### src/rtl/etc_lane_scheduler.sv
// Round-robin scheduler sharing one ETC speed-measurement datapath among NUM_LANES toll lanes.
// Define ETC_SCHED_LANE0_PRIORITY_EN to make lane 0 an emergency lane that always wins arbitration.
module etc_lane_scheduler #(
    parameter int NUM_LANES   = 4,
    parameter int WIDTH_SPEED = 14,
    parameter int SYS_FREQ    = 10000000,
    parameter int TIMEOUT_MS  = 500
) (
    input  logic                         clk,
    input  logic                         reset,
    input  logic [NUM_LANES-1:0]         req,
    output logic [NUM_LANES-1:0]         grant,
    output logic                         dp_start,
    output logic                         dp_abort,
    input  logic                         dp_done,
    input  logic [WIDTH_SPEED-1:0]       dp_speed,
    output logic                         res_valid,
    output logic [$clog2(NUM_LANES)-1:0] res_lane,
    output logic [WIDTH_SPEED-1:0]       res_speed,
    output logic                         res_timeout,
    output logic                         busy
);
    localparam int LANE_W      = $clog2(NUM_LANES);
    localparam int TIMEOUT_CYC = SYS_FREQ / 1000 * TIMEOUT_MS;
    localparam int TIMER_W     = $clog2(TIMEOUT_CYC + 1);
    localparam logic [LANE_W-1:0]  LAST_LANE = LANE_W'(NUM_LANES - 1);
    localparam logic [TIMER_W-1:0] TIMER_END = TIMER_W'(TIMEOUT_CYC - 1);

    typedef enum logic [1:0] {IDLE, GRANT, RUN, RELEASE} state_t;

    state_t                 state_q, state_d;
    logic [LANE_W-1:0]      cur_q, cur_d;
    logic [LANE_W-1:0]      rr_q, rr_d;
    logic [TIMER_W-1:0]     timer_q, timer_d;
    logic [NUM_LANES-1:0]   grant_q, grant_d;
    logic                   start_q, start_d;
    logic                   abort_q, abort_d;
    logic                   valid_q, valid_d;
    logic [LANE_W-1:0]      lane_q, lane_d;
    logic [WIDTH_SPEED-1:0] speed_q, speed_d;
    logic                   tmo_q, tmo_d;
    logic                   busy_q, busy_d;

    logic [LANE_W-1:0]      pick;
    int                     idx;

    // Cyclic search from rr_q; scanning downwards leaves the nearest requester in pick.
    always_comb begin
        pick = rr_q;
        idx  = 0;
        for (int i = NUM_LANES - 1; i >= 0; i--) begin
            idx = int'(rr_q) + i;
            if (idx >= NUM_LANES) idx = idx - NUM_LANES;
            if (req[LANE_W'(idx)]) pick = LANE_W'(idx);
        end
`ifdef ETC_SCHED_LANE0_PRIORITY_EN
        if (req[0]) pick = '0;
`endif
    end

    always_ff @(posedge clk or posedge reset) begin
        if (reset) begin
            state_q <= IDLE;
            cur_q   <= '0;
            rr_q    <= '0;
            timer_q <= '0;
            grant_q <= '0;
            start_q <= 1'b0;
            abort_q <= 1'b0;
            valid_q <= 1'b0;
            lane_q  <= '0;
            speed_q <= '0;
            tmo_q   <= 1'b0;
            busy_q  <= 1'b0;
        end else begin
            state_q <= state_d;
            cur_q   <= cur_d;
            rr_q    <= rr_d;
            timer_q <= timer_d;
            grant_q <= grant_d;
            start_q <= start_d;
            abort_q <= abort_d;
            valid_q <= valid_d;
            lane_q  <= lane_d;
            speed_q <= speed_d;
            tmo_q   <= tmo_d;
            busy_q  <= busy_d;
        end
    end

    always_comb begin
        state_d = state_q;
        cur_d   = cur_q;
        rr_d    = rr_q;
        timer_d = timer_q;
        grant_d = grant_q;
        start_d = 1'b0;
        abort_d = 1'b0;
        valid_d = 1'b0;
        lane_d  = lane_q;
        speed_d = speed_q;
        tmo_d   = tmo_q;
        case (state_q)
            IDLE: begin
                if (|req) begin
                    cur_d   = pick;
                    grant_d = NUM_LANES'(1) << pick;
                    state_d = GRANT;
                end
            end
            GRANT: begin
                start_d = 1'b1;
                timer_d = '0;
                state_d = RUN;
            end
            RUN: begin
                // Done beats timeout, which beats the lane withdrawing its request.
                timer_d = timer_q + 1'b1;
                if (dp_done) begin
                    speed_d = dp_speed;
                    tmo_d   = 1'b0;
                    lane_d  = cur_q;
                    valid_d = 1'b1;
                    state_d = RELEASE;
                end else if (timer_q == TIMER_END) begin
                    abort_d = 1'b1;
                    speed_d = '0;
                    tmo_d   = 1'b1;
                    lane_d  = cur_q;
                    valid_d = 1'b1;
                    state_d = RELEASE;
                end else if (!req[cur_q]) begin
                    abort_d = 1'b1;
                    state_d = RELEASE;
                end
            end
            RELEASE: begin
                grant_d = '0;
                state_d = IDLE;
`ifdef ETC_SCHED_LANE0_PRIORITY_EN
                if (cur_q != '0) rr_d = (cur_q == LAST_LANE) ? '0 : cur_q + 1'b1;
`else
                rr_d = (cur_q == LAST_LANE) ? '0 : cur_q + 1'b1;
`endif
            end
            default: state_d = IDLE;
        endcase
        busy_d = (state_d != IDLE);
    end

    assign grant       = grant_q;
    assign dp_start    = start_q;
    assign dp_abort    = abort_q;
    assign res_valid   = valid_q;
    assign res_lane    = lane_q;
    assign res_speed   = speed_q;
    assign res_timeout = tmo_q;
    assign busy        = busy_q;

endmodule
### config.mk
export PLATFORM = asap7
export DESIGN_NAME = etc_lane_scheduler
export DESIGN_NICKNAME = d
export VERILOG_FILES = /design/src/rtl/etc_lane_scheduler.sv
export SDC_FILE = /design/constraint.sdc
export NUM_CORES = 1
export LEC_CHECK = 0
export BUFFER_PORTS_ARGS = -buffer_cell BUFx4_ASAP7_75t_R
export CORE_MARGIN = 1
export CORE_UTILIZATION = 45
export CORNER = TC
export CTS_BUF_LIST = BUFx8_ASAP7_75t_R
export DETAILED_ROUTE_END_ITERATION = 8
export PLACE_DENSITY = 0.69
export SLEW_MARGIN = 20
export SYNTH_ARGS = -nofsm -noshare
export SYNTH_HDL_FRONTEND = slang
export SYNTH_SLANG_ARGS = --single-unit
### constraint.sdc
# times in ps, capacitances in fF
create_clock -name clk -period 418 [get_ports clk]
set_input_delay 41.8 -clock clk [delete_from_list [all_inputs] [get_ports clk]]
set_output_delay 41.8 -clock clk [all_outputs]
set_load 5 [all_outputs]
==> results of run 1 <==
-- power by group --
group	switching, mW	total [mW]	internal, mW
sequential	0.0276	0.206	0.178
clock	0.0493	0.100	0.0509
combinational	0.164	0.292	0.128
-- cell families (layout without fill, tap and decap cells) --
group           Yosys count  after routing  synth area share (%)
buf+inv                  81            122                 10.09
xor+xnor                  2              2                0.7631
simple gates             81             81                 18.35
other cells               1             54                0.1041
compound gates           81             81                 21.99
flops                    54             54                 48.70
-- placed cells by master, fill, tap and decap left out, drive strengths merged, types with 2 or more instances in the layout --
master,Yosys,layout
AND2,10,10
OR4,10,10
INV,65,67
NOR2,12,12
NOR3,4,4
AOI22,2,2
AND4,2,2
AO32,16,16
OAI22,4,4
AND5,2,2
DFFASRHQN,54,54
OA211,17,17
TIEHI,1,54
AO21,23,23
NAND2,3,3
AOI21,5,5
AO22,2,2
BUF,16,55
OR3,14,14
OAI21,4,4
AND3,12,12
OA21,3,3
OR2,11,11
-- sequential cells by signal (all words and copies together), names as in the netlist --
name,cells
res_lane,2
rr_q,2
busy,1
res_timeout,1
dp_start,1
cur_q,2
timer_q,23
res_valid,1
grant,4
res_speed,14
state_q,2
dp_abort,1
-- worst max-delay path: stages (launching register included) --
cell         delay (ps)
DFFASRHQNx1          85
OR4x1                51
OR4x1                65
OR3x2                69
OA211x2              44
AO21x1               23
-- through the flow --
stage | instance area (um2) | setup slack, ps | hold slack (ps) | std cells | power, mW
after floorplan | 44.35 | 105.7 | 52.74 | 353 | 0.4329
after global placement | 49.79 | 82.90 | 57.83 | 454 | 0.4979
after detailed placement | 49.79 | 78.86 | 58.55 | 454 | 0.5006
after CTS | 50.99 | 76.63 | 21.86 | 462 | 0.5992
after global routing | 51.51 | 62.83 | 9.385 | 464 | 0.6204
final | 51.51 | 72.78 | 9.630 | 464 | 0.5981
-- routing by layer --
metal / track usage, % / vias to the layer above
M7: 0 / -
M6: 0 / 0
M5: 1.592 / 0
M4: 1.685 / 23
M3: 13.42 / 158
M2: 15.66 / 1706
M1: - / 1158
-- layout make-up --
cell class	count	area share, %
well taps	70	3.963
flip-flops and latches	54	39.74
clock buffers	6	2.038
multi-input cells	164	33.54
tie cells	54	4.585
inverters	65	5.576
clock inverters	2	0.2830
repair buffers	49	10.27
-- path summary, 6_finish.rpt --
check                           slack, ps                   endpoint  cells past startpoint
worst max register to register         73    timer_q[15]$_DFFE_PP0P_                      5
worst max-delay path                   73    timer_q[15]$_DFFE_PP0P_                      5
min in group clk                       22  res_speed[12]$_DFFE_PP0P_                      2
max in group asynchronous             338     timer_q[8]$_DFFE_PP0P_                      3
worst min register to register         58    res_lane[0]$_DFFE_PP0P_                      1
worst min-delay path                   10  res_speed[12]$_DFFE_PP0P_                      2
==> reports/qor.csv, run 1 <==
stage;metric;value;unit
synthesis;yosysMostFrequentCell;INVx1;
drt;wl_per_cell;1.573;um
power;vdd_drop_max;3.250;mV
setup_path;critPathArrivalTime;389;ps
setup_path;critPathRequiredTime;462;ps
floorplan;placementRows;35;
worst_hold_path;hp-class;primary input to asynchronous set/reset pin;
finish;diodes;0;
timing;setup_tns;0;ps
drt;avgViaCountPerCell;6.563;
drt;dr_wl_m3;357;um
setup_path;startpoint_type;register;
drt;m2_length;285;um
global_routing;grt_pass1_wl;1222;um
finish;drive_gt1_share;27.92;%
floorplan;core;90.83;um2
synthesis;yosysTopAreaCellShare;48.70;%
timing;hold_viol;0;
finish;fillers;520;
clocking;cts.sinks;54;
timing;period_share;82.59;%
synthesis;syn_avg_cell_area;0.1401;um2
timing;setup_viol;0;
floorplan;fp.dieW;11.66;um
setup_path;rr_startpoint;timer_q[0]$_DFFE_PP0P_;
synthesis;yosys_warnings;1;
placement;dpl.hpwl;529.3;um
drt;drtAntennaViolNets;0;
clocking;clk_pin_slew;20;ps
clocking;ctsHoldBuffers;0;
synthesis;synthCells;300;
placement;port_buffers;45;
flow_run;cap_violations;0;
finish;final_nets;414;
global_routing;track_usage;6.629;%
drt;drtIter0Drc;153;
finish;syn2layout_area_growth;22.55;%
power;power_density;11610;nW/um2
drt;routed_wl;730;um
timing;slew_headroom;62.75;%
clocking;cts_made_buffers;5;
setup_path;crit_start;timer_q[0]$_DFFE_PP0P_;
setup_path;worstSetupPathType;register to register;
timing;tightest_slew;119.2;ps
power;p_leak;35.84;nW
drt;drc;0;
floorplan;initial_core_util;46.28;%
timing;fin_crit;345.2;ps
synthesis;synth_top_cell_by_area;DFFASRHQNx1;
floorplan;io_pins;46;
synthesis;synth_common_cells;64 x INVx1, 54 x DFFASRHQNx1, 21 x AO21x1, 17 x OA211x2, 16 x AO32x1;
clocking;clock_latency;49;ps
timing;max_freq;2897;MHz
synthesis;yosys_most_used_dff;DFFASRHQNx1;
drt;routed-wl-m4;67;um
clocking;h-tree-depth;2;
drt;dr.pass1.iters;4;
synthesis;synth_seq_area_share;48.70;%
clocking;cts_tree;done;
finish;fin_util;56.71;%
floorplan;die_y;11.66;um
global_routing;grt_pass1_vias;2720;
synthesis;synth_area_leaders;DFFASRHQNx1 49%, INVx1 6.7%, OA211x2 4.7%, AO32x1 4.4%, AO21x1 4.4%;
drt;routed.top_layer;M5;
synthesis;ys_seq_elements;54;
setup_path;endpoint_kind;register;
placement;place_congestion;0.5399;
synthesis;synthDistinctLibCells;36;
run_status;status;finished, final reports clean;
global_routing;grt_overflow;0;
finish;multi_input_area;17.28;um2
clocking;ctsRootBufferMaster;BUFx8;
finish;regArea;20.47;um2
synthesis;ys_async_sr_fraction;100.0;%
clocking;cts_resized;0;
floorplan;fp.dieArea;136.0;um2
timing;rsz0062_at_grt;false;
timing;final_max_slew_viol_count;0;
synthesis;syn-cell-area;42.03;um2
clocking;postCtsSetupBuffers;0;
setup_path;cp_max_fo;14;
clocking;cts_buffer_depth;2;
drt;via_count;3045;
global_routing;grt_max_degree;55;
timing;finClkSkew;3.133;ps
(Power assumes the default switching activity.)
==> inputs of run 2 (changes only) <==
- PLACE_DENSITY: 0.69 -> 0.71
- clock period: 418 -> 310 ps (I/O delays scaled with it)
==> reports/qor.csv, run 2 (synthesis gave the netlist of run 1 again) <==
stage;metric;value;unit
setup_path;cp_max_fo;14;
clocking;postCtsSetupBuffers;0;
drt;via_count;3019;
drt;drtIter0Drc;127;
finish;fin_util;57.18;%
clocking;h-tree-depth;2;
finish;layout_common_cells;63 x INVx1, 54 x DFFASRHQNx1, 54 x TIEHIx1;
drt;routed_wl;718;um
placement;place_congestion;0.5140;
setup_path;cp_common_cell;OR4x1;
global_routing;track_usage;6.488;%
setup_path;endpoint_kind;register;
power;vdd_drop_max;4.859;mV
setup_path;worstPathCellList;OR4x1 -> OR4x1 -> OR3x2 -> OA211x2 -> AO21x2;
setup_path;critPathRequiredTime;356;ps
floorplan;die_y;11.66;um
timing;slew_headroom;40.70;%
power;p_leak;36.84;nW
finish;diodes;0;
timing;tightest_slew;189.8;ps
global_routing;grt_overflow;0;
setup_path;critPathMaxStageDelay;71;ps
drt;drc;0;
floorplan;fp.dieW;11.66;um
clocking;ctsRootBufferMaster;BUFx8;
timing;holdWs;9.988;ps
global_routing;grt_max_degree;55;
placement;dpl.hpwl;531.8;um
floorplan;initial_core_util;46.28;%
clocking;clk_pin_slew;22;ps
setup_path;crit_family;simple AND/OR/NAND/NOR gates;
setup_path;worst-path-buf-inv;0;
global_routing;grt_pass1_vias;2673;
placement;dp_slack;14.96;ps
clocking;cts.sinks;54;
timing;fin_crit;297.9;ps
setup_path;startpoint_type;register;
timing;worst_slack;12.13;ps
clocking;cts_made_buffers;5;
drt;drtAntennaViolNets;0;
finish;syn2layout_area_growth;23.55;%
finish;largest_reg_flops;23;
setup_path;worstSetupPathType;register to register;
floorplan;placementRows;35;
finish;finalNonFillerCells;473;
drt;wl_per_cell;1.518;um
run_status;status;finished, final reports clean;
timing;period_share;96.09;%
finish;final_common_cell;INVx1;
clocking;cts_tree;done;
timing;rsz0062_at_grt;false;
finish;regMostFlops;timer_q;
clocking;clock_latency;51;ps
worst_hold_path;hp-class;primary input to register;
timing;max_freq;3357;MHz
finish;drive_gt1_share;29.53;%
placement;dp_cells;465;
clocking;cts_buffer_depth;2;
setup_path;cpMaxStageDelayCell;DFFASRHQNx1;
floorplan;fp.dieArea;136.0;um2
timing;final_max_slew_viol_count;0;
drt;routed-wl-m4;71;um
floorplan;core;90.83;um2
power;power_density;15730;nW/um2
floorplan;io_pins;46;
finish;final_nets;423;
drt;dr_wl_m3;346;um
finish;fillers;492;
clocking;ctsHoldBuffers;0;
drt;avgViaCountPerCell;6.383;
drt;m2_length;283;um
timing;finClkSkew;3.760;ps
timing;setup_viol;0;
flow_run;cap_violations;0;
clocking;cts_resized;0;
placement;port_buffers;45;
setup_path;critPathArrivalTime;344;ps
drt;dr.pass1.iters;4;
timing;hold_viol;0;
global_routing;grt_pass1_wl;1192;um
-- run 2: worst paths after layout --
path / to / cells past startpoint / start / slack [ps]
max in group asynchronous: rr_q[1]$_DFFE_PP0P_ / 3 / reset / 232
min in group asynchronous: busy$_DFF_PP0_ / 3 / reset / 20
setup reg to reg: timer_q[20]$_DFFE_PP0P_ / 5 / timer_q[0]$_DFFE_PP0P_ / 12
setup / recovery: timer_q[20]$_DFFE_PP0P_ / 5 / timer_q[0]$_DFFE_PP0P_ / 12
hold reg to reg: res_lane[0]$_DFFE_PP0P_ / 1 / res_lane[0]$_DFFE_PP0P_ / 59
hold / removal: res_speed[9]$_DFFE_PP0P_ / 2 / dp_speed[9] / 10
-- run 2: through the flow --
stage               TNS, ps  cell area (um2)  total power, mW
global route              0            51.93           0.8460
global placement          0            50.75           0.6836
finish                    0            51.93           0.8168
floorplan            -4.614            44.35           0.5837
detailed placement        0            50.75           0.6868
CTS                       0            51.93           0.8204
-- run 2: final cells by class --
type / instances / area (um2) / area share (%)
clock buffers: 5 / 0.8748 / 1.684
clock inverters: 3 / 0.3062 / 0.5896
inverters: 65 / 2.872 / 5.531
multi-input cells: 164 / 17.28 / 33.27
flip-flops and latches: 54 / 20.47 / 39.42
well taps: 70 / 2.041 / 3.930
tie cells: 54 / 2.362 / 4.548
repair buffers: 58 / 5.730 / 11.03
-- run 2: report_power, final --
part,internal (mW),switching (mW),leakage [nW]
sequential,0.240,0.0327,8.48
clock,0.0616,0.0747,1.58
combinational,0.181,0.226,26.8
-- run 2: metal layers --
metal	track usage, %	part of all wire [%]	vias to the layer above
M1	-	-	1176
M2	15.52	39	1663
M3	12.88	48	160
M4	1.774	9.9	20
M5	1.561	2.4	0
M6	0	0	0
M7	0	0	-
